[config.mk]
export PLATFORM = asap7
export DESIGN_NAME = fetch
export DESIGN_NICKNAME = d
export VERILOG_FILES = /design/src/rtl/fetch_pkg.sv /design/src/rtl/fetch_hold_buffer.sv /design/src/rtl/fetch.sv
export SDC_FILE = /design/constraint.sdc
export NUM_CORES = 1
export LEC_CHECK = 0
export BUFFER_PORTS_ARGS = -buffer_cell BUFx4_ASAP7_75t_R
export CAP_MARGIN = 5
export CORE_ASPECT_RATIO = 0.5
export CORE_MARGIN = 1.5
export CORE_UTILIZATION = 57
export CORNER = BC
export DETAILED_ROUTE_END_ITERATION = 8
export GPL_TIMING_DRIVEN = 0
export PLACE_DENSITY = 0.83
export RECOVER_POWER = 25
export SLEW_MARGIN = 10
export SYNTH_ARGS = -nofsm -noshare
export SYNTH_HDL_FRONTEND = slang
export SYNTH_SLANG_ARGS = --single-unit
[constraint.sdc]
# times in ps, capacitances in fF
create_clock -name clock -period 630 [get_ports clock]
set_clock_uncertainty 20 [all_clocks]
set_input_delay 31.5 -clock clock [delete_from_list [all_inputs] [get_ports clock]]
set_output_delay 31.5 -clock clock [all_outputs]
set_load 10 [all_outputs]
[src/rtl/fetch_pkg.sv]
// Shared definitions for the fetch stage: FSM state encodings and parameter defaults.
package fetch_pkg;

    localparam int          PC_WIDTH_DEF = 16;
    localparam logic [31:0] NOP_WORD_DEF = 32'h0000_0000;

    localparam logic [0:0]  RUN      = 1'b0;
    localparam logic [0:0]  RET_WAIT = 1'b1;

endpackage

[src/rtl/fetch_hold_buffer.sv]
// One-entry skid register that keeps an instruction word and its PC across a stall.
module fetch_hold_buffer
    import fetch_pkg::*;
#(
    parameter int PC_WIDTH = PC_WIDTH_DEF
) (
    input  logic                clock,
    input  logic                nreset,
    input  logic                capture,
    input  logic                clear,
    input  logic [31:0]         data,
    input  logic [PC_WIDTH-1:0] data_pc,
    output logic                full,
    output logic [31:0]         word,
    output logic [PC_WIDTH-1:0] pc
);

    always_ff @(posedge clock or negedge nreset) begin
        if (!nreset) begin
            full <= 1'b0;
        end else if (clear) begin
            full <= 1'b0;
        end else if (capture) begin
            full <= 1'b1;
        end
    end

    // Payload is only meaningful while full is set, so it carries no reset.
    always_ff @(posedge clock) begin
        if (capture) begin
            word <= data;
            pc   <= data_pc;
        end
    end

endmodule

[src/rtl/fetch.sv]
// Instruction fetch stage: PC, 1-cycle synchronous imem reads, stall skid, branch and return wait.
// Defining FETCH_PERF_COUNT_EN adds the perf_bubbles / perf_redirects counters.
module fetch
    import fetch_pkg::*;
#(
    parameter int                  PC_WIDTH     = PC_WIDTH_DEF,
    parameter logic [PC_WIDTH-1:0] RESET_VECTOR = '0,
    parameter logic [31:0]         NOP_WORD     = NOP_WORD_DEF
) (
    input  logic                clock,
    input  logic                nreset,
    input  logic                stall,
    input  logic                take_branch_address,
    input  logic [PC_WIDTH-1:0] branch_address,
    input  logic                ret,
    input  logic                ret_address_valid,
    input  logic [PC_WIDTH-1:0] ret_address,
    output logic                imem_ren,
    output logic [PC_WIDTH-1:0] imem_addr,
    input  logic [31:0]         imem_rdata,
    output logic [31:0]         instruction_word,
    output logic                instruction_valid,
    output logic [PC_WIDTH-1:0] instruction_pc
`ifdef FETCH_PERF_COUNT_EN
    ,
    output logic [31:0]         perf_bubbles,
    output logic [15:0]         perf_redirects
`endif
);

    logic [0:0]          state;
    logic                started;
    logic [PC_WIDTH-1:0] pc;
    logic                pend_p1;
    logic [PC_WIDTH-1:0] pend_pc_p1;

    logic [31:0]         out_word_q;
    logic                out_valid_q;
    logic [PC_WIDTH-1:0] out_pc_q;

    logic                hold_full;
    logic [31:0]         hold_word;
    logic [PC_WIDTH-1:0] hold_pc;

    logic [31:0]         live_word;
    logic                live_valid;
    logic [PC_WIDTH-1:0] live_pc;

    logic run_go;
    logic do_branch;
    logic do_ret;
    logic do_resume;

    assign run_go    = !stall && (state == RUN);
    assign do_branch = run_go && take_branch_address;
    assign do_ret    = run_go && !take_branch_address && ret;
    assign do_resume = !stall && (state == RET_WAIT) && ret_address_valid;

    // The first cycle after reset release issues nothing, so the first word lands two edges later.
    assign imem_ren  = started && run_go && !take_branch_address && !ret;
    assign imem_addr = pc;

    always_ff @(posedge clock or negedge nreset) begin
        if (!nreset) begin
            state   <= RUN;
            started <= 1'b0;
            pc      <= RESET_VECTOR;
            pend_p1 <= 1'b0;
        end else begin
            started <= 1'b1;
            pend_p1 <= imem_ren;
            if (do_branch) begin
                pc <= branch_address;
            end else if (do_resume) begin
                pc    <= ret_address;
                state <= RUN;
            end else if (do_ret) begin
                state <= RET_WAIT;
            end else if (imem_ren) begin
                pc <= pc + PC_WIDTH'(1);
            end
        end
    end

    // ---- read-data stage: PC of the word arriving on imem_rdata ----
    always_ff @(posedge clock) begin
        pend_pc_p1 <= pc;
    end

    fetch_hold_buffer #(
        .PC_WIDTH (PC_WIDTH)
    ) u_hold (
        .clock   (clock),
        .nreset  (nreset),
        .capture (stall && pend_p1 && !hold_full),
        .clear   (!stall && hold_full),
        .data    (imem_rdata),
        .data_pc (pend_pc_p1),
        .full    (hold_full),
        .word    (hold_word),
        .pc      (hold_pc)
    );

    // A word parked during a stall always goes out ahead of anything newer.
    always_comb begin
        live_word  = NOP_WORD;
        live_valid = 1'b0;
        live_pc    = out_pc_q;
        if (hold_full) begin
            live_word  = hold_word;
            live_valid = 1'b1;
            live_pc    = hold_pc;
        end else if (pend_p1) begin
            live_word  = imem_rdata;
            live_valid = 1'b1;
            live_pc    = pend_pc_p1;
        end
    end

    assign instruction_word  = stall ? out_word_q  : live_word;
    assign instruction_valid = stall ? out_valid_q : live_valid;
    assign instruction_pc    = stall ? out_pc_q    : live_pc;

    // ---- output stage: last presented instruction, replayed while stalled ----
    always_ff @(posedge clock or negedge nreset) begin
        if (!nreset) begin
            out_word_q  <= NOP_WORD;
            out_valid_q <= 1'b0;
            out_pc_q    <= RESET_VECTOR;
        end else begin
            out_word_q  <= instruction_word;
            out_valid_q <= instruction_valid;
            out_pc_q    <= instruction_pc;
        end
    end

`ifdef FETCH_PERF_COUNT_EN
    function automatic logic [31:0] sat_inc32(input logic [31:0] v);
        return (&v) ? v : v + 32'd1;
    endfunction

    function automatic logic [15:0] sat_inc16(input logic [15:0] v);
        return (&v) ? v : v + 16'd1;
    endfunction

    always_ff @(posedge clock or negedge nreset) begin
        if (!nreset) begin
            perf_bubbles   <= '0;
            perf_redirects <= '0;
        end else begin
            if (!instruction_valid) begin
                perf_bubbles <= sat_inc32(perf_bubbles);
            end
            if (do_branch || do_resume) begin
                perf_redirects <= sat_inc16(perf_redirects);
            end
        end
    end
`endif

endmodule

==> reports/results.ini, run 1 <==
[worst_setup_path]
r2r_start = state
cp-endpoint = instruction_word[14]
r2r_end = imem_addr[8]
critPathKind = register to output pin
cp-end-kind = output pin
cp-startpoint = pend_p1
critPathLaunchType = register
rr_worst_depth = 8
ff2ff_setup_slack_ps = 371
cp.required_ps = 579
cp.arrival_ps = 275
cp_max_fo = 10

[yosys]
synth_xor_area_share_pct = 0.552
avgSynthCellArea_sq_um = 0.156
syn_area_sq_um = 87.1
yosys.area_share.simple_pct = 13.7
postSynthCellCount = 558
synth_comb_area_leader = compound AO/OA/AOI/OAI gates
ys_seq_elements = 133
seq_area_frac_synth_pct = 51.4
synth_cell_types = 30
yosysWarnings = 1
synth_compound_area_share_pct = 29.4
yosys.area_share.adder_pct = 0

[cells_and_area]
final_cell_mix = BUFx2, BUFx4, AOI21x1, TIEHIx1, DFFASRHQNx1
fillCellCount = 622
diodes = 0
seqCellArea_sq_um = 44.8
fin_util_pct = 83.8
drive_gt1_share_pct = 48.1
final_cells = 1011
nets = 1007
layout_commonest_cell = BUFx2
synthToLayoutAreaGrowth_pct = 40.4
multi_input_area_sq_um = 38.0

[clock_network]
cts_buffers = 17
cts.sinks = 133
clock_tree.root_cell = BUFx4
cts-hold-fix-buffers = 156
htreeDepth = 4
cts_tree = built
clk_latency_ps = 63
cts.path.max_buffers = 2
clkTransAtPathRegs_ps = 11
cts_resized = 0
cts_setup_buffers = 0

[die]
initial_utilization_pct = 59.7
die_area_sq_um = 241
core_area_sq_um = 146
die_height_um = 11.7
rows = 31
io_pins = 136
die_w_um = 20.5

[sta]
relSlewSlack_pct = 23.8
layout_setup_ws_ps = 304
slew_viol_final = 0
tightest_slew_ps = 244
whs_ps = 3.46
tns_ps = 0
fmax_mhz = 3060
min_period_over_period_pct = 51.8
finalHoldViolations = 0
finalCriticalPeriod_ps = 326
rsz0062_at_grt = no
setup_violations = 0

[pwr]
power.density_nw_per_um2 = 11000
irDropWorstVdd_uv = 3130
internal-power_uw = 888
power.leakage_nw = 66.1
p_switching_uw = 458
power_switching_share_pct = 34.0
power_frac_comb_pct = 35.3
seq_power_share_pct = 39.3
clock_power_share_pct = 25.4

[global_routing]
grt_overflow_total = 0
grt_max_degree = 70
grtUsageTotal_pct = 10.7
grt_pass1_vias = 6804
grt_pass1_wl_mm = 3.33

[route]
wl_m2_um = 724
wl_per_cell_um = 2.06
route.final.wire_length_mm = 2.08
via_per_inst = 7.02
drt_pass1_iterations = 4
drtIter0Drc = 185
drc = 0
wl_m4_um = 278
num_vias = 7100
ant_nets = 0
wl_m3_mm = 1.02

[flow_run]
drv_cap = 0

[placement]
pre_cts_ws_ps = 371
dp.cells = 824
place_hpwl_mm = 1.40
gp_congestion = 0.561
port_buffers = 135

[hold_path]
hold_path_class = input port to register

[run_status]
status = finished clean

==> cells by family after synthesis <==
kind of cell | Yosys count
xor gates and xnor gates | 3
AOI/OAI and AO/OA | 224
buffers and inverters | 65
other | 1
and+or+nand+nor | 132
DFF | 133
==> layer usage <==
metal  share of wire, %  track usage [%]  vias to the layer above
M1                    -                -                     2674
M2                   35             23.6                     3781
M3                   49             22.2                      558
M4                   13             3.84                       87
M5                  3.0             2.42                        0
M6                    0                0                        0
M7                    0                0                        -
==> synthesized netlist by cell type <==
cell	number	area [sq um]
DFFHQNx1	64	18.7
OR5x1	3	0.350
AO21x1	41	3.59
AND4x1	3	0.306
OA21x2	17	1.74
XNOR2x2	2	0.321
AOI21x1	75	8.75
AO222x2	1	0.175
BUFx8	1	0.175
AND2x2	21	1.84
OA22x2	1	0.146
DFFASRHQNx1	69	26.2
OR2x4	1	0.117
XOR2x2	1	0.160
INVx1	23	1.01
OR3x4	2	0.262
OR4x1	7	0.714
AO22x1	35	4.59
NAND2x1	38	3.32
AOI22x1	1	0.146
OR3x1	9	0.787
BUFx2	39	2.84
OR2x2	6	0.525
TIEHIx1	1	0.0437
OA211x2	40	4.67
BUFx6f	2	0.292
NOR2x1	36	3.15
AND3x1	6	0.525
AO221x1	9	1.31
OAI21x1	4	0.467
==> sequential cells by signal, summed over array words and instances (netlist names), 16 cells and up <==
register	flops
imem_addr	16
u_hold.word	32
out_word_q	32
u_hold.pc	16
pend_pc_p1	16
out_pc_q	16
==> final cells by class <==
type                       instances  share of cell area [%]
buffer                            42                    2.71
clock buffer                      22                    3.61
clock inverter                     9                   0.656
inverter                          23                   0.822
multi-input combinational        359                    31.0
sequential                       133                    36.6
tap                               62                    1.48
tie                               70                    2.50
timing repair buffer             291                    20.6
==> how the worst min path moves through the flow <==
stage | startpoint | endpoint | depth (start not counted)
floorplan | nreset | imem_addr[0] | 0
global placement | u_hold.pc[12] | u_hold.pc[12] | 1
detailed placement | u_hold.pc[12] | u_hold.pc[12] | 1
CTS | ret_address[14] | imem_addr[14] | 4
global route | ret_address[14] | imem_addr[14] | 4
finish | ret_address[14] | imem_addr[14] | 4
==> metrics by stage <==
stage | power, mW | instance area [sq um]
2_1_floorplan | 0.841 | 90.1
3_3_place_gp | 0.941 | 106
3_5_place_dp | 0.945 | 106
4_1_cts | 1.34 | 122
5_1_grt | 1.38 | 122
6_report | 1.35 | 122
==> power groups by stage <==
stage / Clock (mW) / Combinational (mW) / Sequential [mW]
floorplan: 0 / 0.314 / 0.526
global placement: 0 / 0.407 / 0.534
detailed placement: 0 / 0.409 / 0.536
CTS: 0.342 / 0.473 / 0.529
global route: 0.353 / 0.492 / 0.535
finish: 0.342 / 0.476 / 0.530
==> critical path, cell delays in order (launching register included) <==
cell and delay [ps]:
DFFASRHQNx1 38, BUFx2 23, INVx1 11, AND2x2 25, BUFx2 32, NAND2x1 8
OA211x2 29, AOI21x1 12, BUFx4 28
Power figures use the tool's default switching activity.
==> inputs of run 2 (changes only) <==
--- a/config.mk
+++ b/config.mk
@@ -5,15 +5,16 @@
 export SDC_FILE = /design/constraint.sdc
 export NUM_CORES = 1
 export LEC_CHECK = 0
+export ABC_AREA = 1
 export BUFFER_PORTS_ARGS = -buffer_cell BUFx4_ASAP7_75t_R
 export CAP_MARGIN = 5
 export CORE_ASPECT_RATIO = 0.5
 export CORE_MARGIN = 1.5
-export CORE_UTILIZATION = 57
+export CORE_UTILIZATION = 51
 export CORNER = BC
 export DETAILED_ROUTE_END_ITERATION = 8
 export GPL_TIMING_DRIVEN = 0
-export PLACE_DENSITY = 0.83
+export PLACE_DENSITY = 0.78
 export RECOVER_POWER = 25
 export SLEW_MARGIN = 10
 export SYNTH_ARGS = -nofsm -noshare
==> constraint.sdc (replaced) <==
# times in ps, capacitances in fF
create_clock -name clock -period 262 [get_ports clock]
set_clock_uncertainty 20 [all_clocks]
set_input_delay 13.1 -clock clock [delete_from_list [all_inputs] [get_ports clock]]
set_output_delay 13.1 -clock clock [all_outputs]
set_load 10 [all_outputs]
==> run 2 against run 1 <==
  * Setup slack got worse by 300 ps
  * Largest cell class unchanged
  * Critical endpoint is now instruction_word[28]
  * Non-clock buffer count up 151
  * Count of clock-buffer cells in the layout decreased by 1
  * The flow now finishes with violations (hold timing)
  * Routed wire length up 16%
  * First-iteration DRC count fell by 32%
  * Combinational power rose to 4.3 times the previous value
  * Hold slack got worse by 3.8 ps
  * Die area is 13% higher
==> reports/results.ini, run 2 <==
[die]
rows = 34  ; was 31
die_w_um = 21.9  ; was 20.5 um
core_area_sq_um = 173  ; was 146 sq um
io_pins = 136  ; unchanged
die_area_sq_um = 272  ; was 241 sq um
initial_utilization_pct = 52.5  ; was 59.7%
die_height_um = 12.4  ; was 11.7 um

[global_routing]
grt_overflow_total = 0  ; unchanged
grt_pass1_vias = 7090  ; was 6804
grtUsageTotal_pct = 9.86  ; was 10.7%
grt_max_degree = 70  ; unchanged
grt_pass1_wl_mm = 3.47  ; was 3.33 mm

[sta]
whs_ps = -0.372  ; was 3.46 ps
slew_viol_final = 0  ; unchanged
relSlewSlack_pct = 22.2  ; was 23.8%
setup_violations = 0  ; unchanged
fmax_mhz = 3890
tightest_slew_ps = 249  ; was 244 ps
rsz0062_at_grt = yes  ; was no
finalCriticalPeriod_ps = 257
finalHoldViolations = 1  ; was 0
min_period_over_period_pct = 98.2

[worst_setup_path]
crit_top_cell = BUFx6f  ; was BUFx2
cp-end-kind = output pin  ; unchanged
critPathLaunchType = register  ; unchanged
critPathKind = register to output pin  ; unchanged
crit_slowest_cell = DFFASRHQNx1  ; unchanged
crit_buf_inv = 5  ; was 4
r2r_start = state  ; unchanged
rr_worst_depth = 10  ; was 8
cp.arrival_ps = 224  ; was 275 ps
ff2ff_setup_slack_ps = 11  ; was 371 ps
cp_max_fo = 6  ; was 10
cp.required_ps = 229  ; was 579 ps
max_stage_delay_ps = 42  ; was 38 ps
path_cells = BUFx6f, INVx8, NOR2x2, BUFx6f, BUFx12f, NAND2x1, AOI22x1, BUFx6f  ; was BUFx2, INVx1, AND2x2, BUFx2, NAND2x1, OA211x2, AOI21x1, BUFx4
r2r_end = imem_addr[3]  ; was imem_addr[8]
crit_family = buffers and inverters  ; unchanged

[pwr]
seq_power_share_pct = 34.2  ; was 39.3%
power.leakage_nw = 80.6  ; was 66.1 nW
power_switching_share_pct = 39.0  ; was 34.0%
finalPower_mw = 4.25  ; was 1.35 mW
p_switching_mw = 1.66  ; was 458 uW
power_frac_comb_pct = 47.9  ; was 35.3%
irDropWorstVdd_uv = 10200  ; was 3130 uV
clock_power_share_pct = 18.0  ; was 25.4%
internal-power_mw = 2.59  ; was 888 uW
power.density_nw_per_um2 = 30300  ; was 11000 nW/um^2

[clock_network]
cts.sinks = 133  ; unchanged
clk_latency_ps = 61  ; was 63 ps
htreeDepth = 4  ; unchanged
cts_buffers = 17  ; unchanged
cts.path.max_buffers = 2  ; unchanged
clock_tree.root_cell = BUFx4  ; unchanged
cts_tree = built  ; unchanged
clkTransAtPathRegs_ps = 12  ; was 11 ps

[placement]
place_area_sq_um = 110  ; was 106 sq um
gp_congestion = 0.563  ; was 0.561
dp.cells = 885  ; was 824
place_hpwl_mm = 1.44  ; was 1.40 mm
port_buffers = 134  ; was 135

[yosys]
yosysTopAreaCellShare_pct = 28.8  ; was 30.0%
yosys-top-cells-area = DFFASRHQNx1, DFFHQNx1, NOR2x1  ; was DFFASRHQNx1, DFFHQNx1, AOI21x1
ys.flop_type = DFFASRHQNx1  ; unchanged
synth_cell_types = 28  ; was 30
ys_seq_elements = 133  ; unchanged
netlist_top_cells_count = NOR2x1, DFFASRHQNx1, DFFHQNx1  ; was AOI21x1, DFFASRHQNx1, DFFHQNx1
postSynthCellCount = 614  ; was 558
avgSynthCellArea_sq_um = 0.148  ; was 0.156 sq um
seq_area_frac_synth_pct = 49.3  ; was 51.4%
synth_most_common_cell = NOR2x1  ; was AOI21x1
synthArstFlopShare_pct = 51.9  ; unchanged
yosysWarnings = 1  ; unchanged
syn_area_sq_um = 90.8  ; was 87.1 sq um
synth_top_area_cell = DFFASRHQNx1  ; unchanged

[run_status]
status = finished, violations left  ; was finished clean
violations = hold timing

[route]
route.final.wire_length_mm = 2.42  ; was 2.08 mm
via_per_inst = 6.46  ; was 7.02
num_vias = 7939  ; was 7100
wl_m3_mm = 1.25  ; was 1.02 mm
ant_nets = 0  ; unchanged
wl_per_cell_um = 1.97  ; was 2.06 um
drt_pass1_iterations = 4  ; unchanged
wl_m4_um = 245  ; was 278 um
drc = 0  ; unchanged
wl_m2_um = 820  ; was 724 um
drtIter0Drc = 125  ; was 185

[cells_and_area]
diodes = 0  ; unchanged
final_cells = 1228  ; was 1011
final_cell_mix = BUFx2, BUFx4, NOR2x1, TIEHIx1, DFFASRHQNx1  ; was BUFx2, BUFx4, AOI21x1, TIEHIx1, DFFASRHQNx1
fin_util_pct = 81.1  ; was 83.8%
synthToLayoutAreaGrowth_pct = 54.5  ; was 40.4%
largestRegisters = out_word_q: 32 flops, u_hold.word: 32 flops  ; unchanged
final_area_sq_um = 140  ; was 122 sq um
drive_gt1_share_pct = 51.3  ; was 48.1%
layout_commonest_cell = BUFx2  ; unchanged
nets = 1217  ; was 1007

[hold_path]
hold_start = stall  ; was ret_address[14]
hold_path_class = input port to register  ; unchanged
worst_hold_path.endpoint = out_word_q[0]  ; was imem_addr[14]
holdPathStages = 6  ; was 4

[flow_run]
drv_cap = 0  ; unchanged

-- run 2: area by class of cell --
cell class,instances,area (sq um)
clock buffers,21,3.86
clock inverters,11,0.933
fillers,696,32.6
tie cells,70,3.06
repair buffers,446,38.1
flip-flops and latches,133,44.8
plain buffers,38,3.94
well taps,68,1.98
inverters,64,3.05
multi-input cells,377,40.6
-- run 2: metrics by stage --
step	TNS [ps]	setup WS, ps
floorplan	0	28.1
CTS	0	1.78
detailed placement	0	20.1
finish	0	4.80
global placement	0	20.0
global route	-55.1	-4.82
-- run 2: worst max path at each step --
| stage | startpoint | to | slack [ps] | depth (start not counted) |
|---|---|---|---|---|
| after floorplan | imem_addr[2] | imem_addr[10] | 28 | 7 |
| after global placement | u_hold.full | instruction_word[12] | 20 | 8 |
| after detailed placement | u_hold.full | instruction_word[29] | 20 | 8 |
| after CTS | u_hold.full | instruction_word[15] | 2 | 8 |
| after global routing | u_hold.full | instruction_word[21] | -5 | 8 |
| final | u_hold.full | instruction_word[28] | 5 | 8 |
-- run 2: tightest hold or removal path, delay by kind of cell --
| family | cells | cell delay (ps) |
|---|---|---|
| AOI/OAI and AO/OA | 2 | 23 |
| buffers and inverters | 4 | 53 |
-- run 2: power groups by stage --
stage / combinational, mW / sequential (mW) / clock [mW]
finish: 2.03 / 1.45 / 0.763
global route: 2.11 / 1.47 / 0.794
CTS: 1.89 / 1.45 / 0.768
detailed placement: 1.64 / 1.47 / 0
global placement: 1.63 / 1.47 / 0
floorplan: 1.31 / 1.45 / 0
-- run 2: cell families after synthesis --
group / Yosys count / share of synthesized area [%]
AOI/OAI and AO/OA: 220 / 28.0
and+or+nand+nor: 154 / 15.2
DFF: 133 / 49.3
buffers and inverters: 103 / 6.90
xor gates and xnor gates: 3 / 0.530
other: 1 / 0.0482
-- run 2: metal layers --
layer	up-vias	track usage [%]	share of wire (%)
M3	562	20.9	52
M2	4224	21.5	34
M5	0	3.05	4.3
M1	3042	-	-
M6	0	0	0
M7	-	0	0
M4	111	2.55	10
-- run 2: timing repair --
action,CTS,global route
hold buffers,186,109
setup buffers,2,12
resized for setup,59,37
hold endpoints to repair,169,129
endpoints found under the setup margin,49,44
gates cloned,1,2
pin swaps,1,11
==> inputs of run 3 (changes only) <==
--- a/config.mk
+++ b/config.mk
@@ -10,11 +10,12 @@
 export CAP_MARGIN = 5
 export CORE_ASPECT_RATIO = 0.5
 export CORE_MARGIN = 1.5
-export CORE_UTILIZATION = 51
+export CORE_UTILIZATION = 52
 export CORNER = BC
+export CTS_BUF_LIST = BUFx8_ASAP7_75t_R
 export DETAILED_ROUTE_END_ITERATION = 8
 export GPL_TIMING_DRIVEN = 0
-export PLACE_DENSITY = 0.78
+export PLACE_DENSITY = 0.8
 export RECOVER_POWER = 25
 export SLEW_MARGIN = 10
 export SYNTH_ARGS = -nofsm -noshare
==> constraint.sdc (replaced) <==
# times in ps, capacitances in fF
create_clock -name clock -period 262 [get_ports clock]
set_clock_uncertainty 20 [all_clocks]
set_input_delay 52.4 -clock clock [delete_from_list [all_inputs] [get_ports clock]]
set_output_delay 52.4 -clock clock [all_outputs]
set_load 10 [all_outputs]
==> run 3 against run 2 <==
  * The flow finishes with violations (setup timing)
  * Sequential share of layout area is 4.8 points higher
  * Final area is 13% lower
  * Sequential power hardly changed
  * Routed wire length is 17% lower
  * Die area is 1.6% lower
  * Critical path depth stayed put
  * Flip-flop and latch count stayed put
  * Global-route usage is 0.56 points lower
  * Power is 9.1% lower
==> reports/results.ini, run 3 (synthesis results as in run 2) <==
[run_status]
status = finished, violations left  ; unchanged
violations = setup timing  ; was hold timing

[clock_network]
clock_tree.root_cell = BUFx8  ; was BUFx4
clk_latency_ps = 47  ; was 61 ps
cts_tree = built  ; unchanged
htreeDepth = 4  ; unchanged
cts-hold-fix-buffers = 0  ; was 186
clkTransAtPathRegs_ps = 14  ; was 12 ps
cts.path.max_buffers = 2  ; unchanged
cts.sinks = 133  ; unchanged
cts_buffers = 17  ; unchanged

[die]
die_area_sq_um = 268  ; was 272 sq um
core_area_sq_um = 171  ; was 173 sq um
die_height_um = 12.3  ; was 12.4 um
io_pins = 136  ; unchanged
initial_utilization_pct = 53.1  ; was 52.5%
die_w_um = 21.7  ; was 21.9 um
rows = 34  ; unchanged

[route]
drtIter0Drc = 103  ; was 125
wl_per_cell_um = 2.12  ; was 1.97 um
num_vias = 6624  ; was 7939
via_per_inst = 6.94  ; was 6.46
route.final.wire_length_mm = 2.02  ; was 2.42 mm
drc = 0  ; unchanged
ant_nets = 0  ; unchanged
drt_pass1_iterations = 4  ; unchanged

[sta]
fmax_mhz = 3550  ; was 3890 MHz
whs_ps = 4.24  ; was -0.372 ps
setup_violations = 49  ; was 0
slew_viol_final = 0  ; unchanged
finalHoldViolations = 0  ; was 1
rsz0062_at_grt = yes  ; unchanged
finalCriticalPeriod_ps = 282  ; was 257 ps
min_period_over_period_pct = 108  ; was 98.2%
relSlewSlack_pct = 14.2  ; was 22.2%
layout_setup_ws_ps = -19.9  ; was 4.80 ps
tightest_slew_ps = 274  ; was 249 ps

[placement]
place_area_sq_um = 110  ; unchanged
port_buffers = 134  ; unchanged
pre_cts_ws_ps = -18.8  ; was 20.1 ps
place_hpwl_mm = 1.44  ; about the same
gp_congestion = 0.557  ; was 0.563

[global_routing]
grt_overflow_total = 0  ; unchanged
grtUsageTotal_pct = 9.29  ; was 9.86%
grt_pass1_wl_mm = 3.24  ; was 3.47 mm
grt_pass1_vias = 6235  ; was 7090
grt_max_degree = 70  ; unchanged

[pwr]
finalPower_mw = 3.86  ; was 4.25 mW
power.leakage_nw = 70.9  ; was 80.6 nW
irDropWorstVdd_uv = 7100  ; was 10200 uV
power.density_nw_per_um2 = 31700  ; was 30300 nW/um^2

[hold_path]
hold_path_class = input port to register  ; unchanged

[worst_setup_path]
critPathLaunchType = register  ; unchanged
cp-end-kind = output pin  ; unchanged
cp_max_fo = 7  ; was 6
cp.arrival_ps = 210  ; was 224 ps
critPathKind = register to output pin  ; unchanged
cp.required_ps = 190  ; was 229 ps

[cells_and_area]
nets = 944  ; was 1217
synthToLayoutAreaGrowth_pct = 34.4  ; was 54.5%
final_area_sq_um = 122  ; was 140 sq um
final_cell_mix = BUFx4, NOR2x1, TIEHIx1, DFFASRHQNx1, DFFHQNx1  ; was BUFx2, BUFx4, NOR2x1, TIEHIx1, DFFASRHQNx1
diodes = 0  ; unchanged
drive_gt1_share_pct = 36.7  ; was 51.3%
layout_commonest_cell = BUFx4  ; was BUFx2
largestRegisters = out_word_q: 32 flops, u_hold.word: 32 flops  ; unchanged

[flow_run]
drv_cap = 0  ; unchanged

run 3: where the power goes:
group          switching [mW]  internal [mW]  leakage, nW
Clock                   0.318          0.319         3.34
Sequential              0.214           1.24         17.6
Combinational            1.03          0.745         50.0
Total                    1.56           2.30         70.9
run 3: metrics by stage:
step	util [%]	TNS, ps	std cells
after floorplan	-	0	683
after global placement	64.0	-509	885
after detailed placement	64.0	-507	885
after CTS	70.3	-695	939
after global routing	71.4	-1143	954
final	71.4	-680	954
run 3: repair_timing:
item                                    CTS  global route
setup buffers                            17            16
cloned                                    7             0
pin swaps                                17            29
endpoints found under the setup margin   49            49
hold endpoints to repair                  0             0
gates resized for setup                 160             9
run 3: critical path, cell delays in order, from the launching register on:
cell         delay, ps
DFFASRHQNx1         42
BUFx6f              18
INVx8                6
NOR2x2              10
BUFx6f              22
BUFx12f             18
NAND2x2              9
AOI22x1             11
BUFx6f              20
run 3: final timing paths:
path	from	end	slack, ps	cells after the start
hold reg to reg	out_pc_q[2]	out_pc_q[2]	19	1
hold / removal	imem_rdata[2]	u_hold.word[2]	4	2
min in group asynchronous	nreset	out_word_q[9]	22	1
setup reg to reg	imem_addr[0]	imem_addr[10]	36	7
max in group asynchronous	nreset	state	128	1
setup / recovery	u_hold.full	instruction_word[15]	-20	8
run 3: layout make-up:
type | instances | area (sq um)
Multi-Input combinational cell | 377 | 40.9
Buffer | 38 | 4.14
Clock buffer | 17 | 2.97
Fill cell | 833 | 48.9
Clock inverter | 14 | 1.08
Tap cell | 68 | 1.98
Tie cell | 70 | 3.06
Sequential cell | 133 | 44.8
Inverter | 64 | 3.05
Timing Repair Buffer | 173 | 20.0
run 3: metal layers:
| metal | share of wire, % | GRT usage [%] | up-vias | routed length, um |
|---|---|---|---|---|
| M1 | - | - | 2495 | - |
| M2 | 39 | 21.4 | 3603 | 786 |
| M3 | 48 | 18.4 | 426 | 966 |
| M4 | 9.0 | 2.78 | 100 | 182 |
| M5 | 4.3 | 2.74 | 0 | 88 |
| M6 | 0 | 0 | 0 | 0 |
| M7 | 0 | 0 | - | 0 |
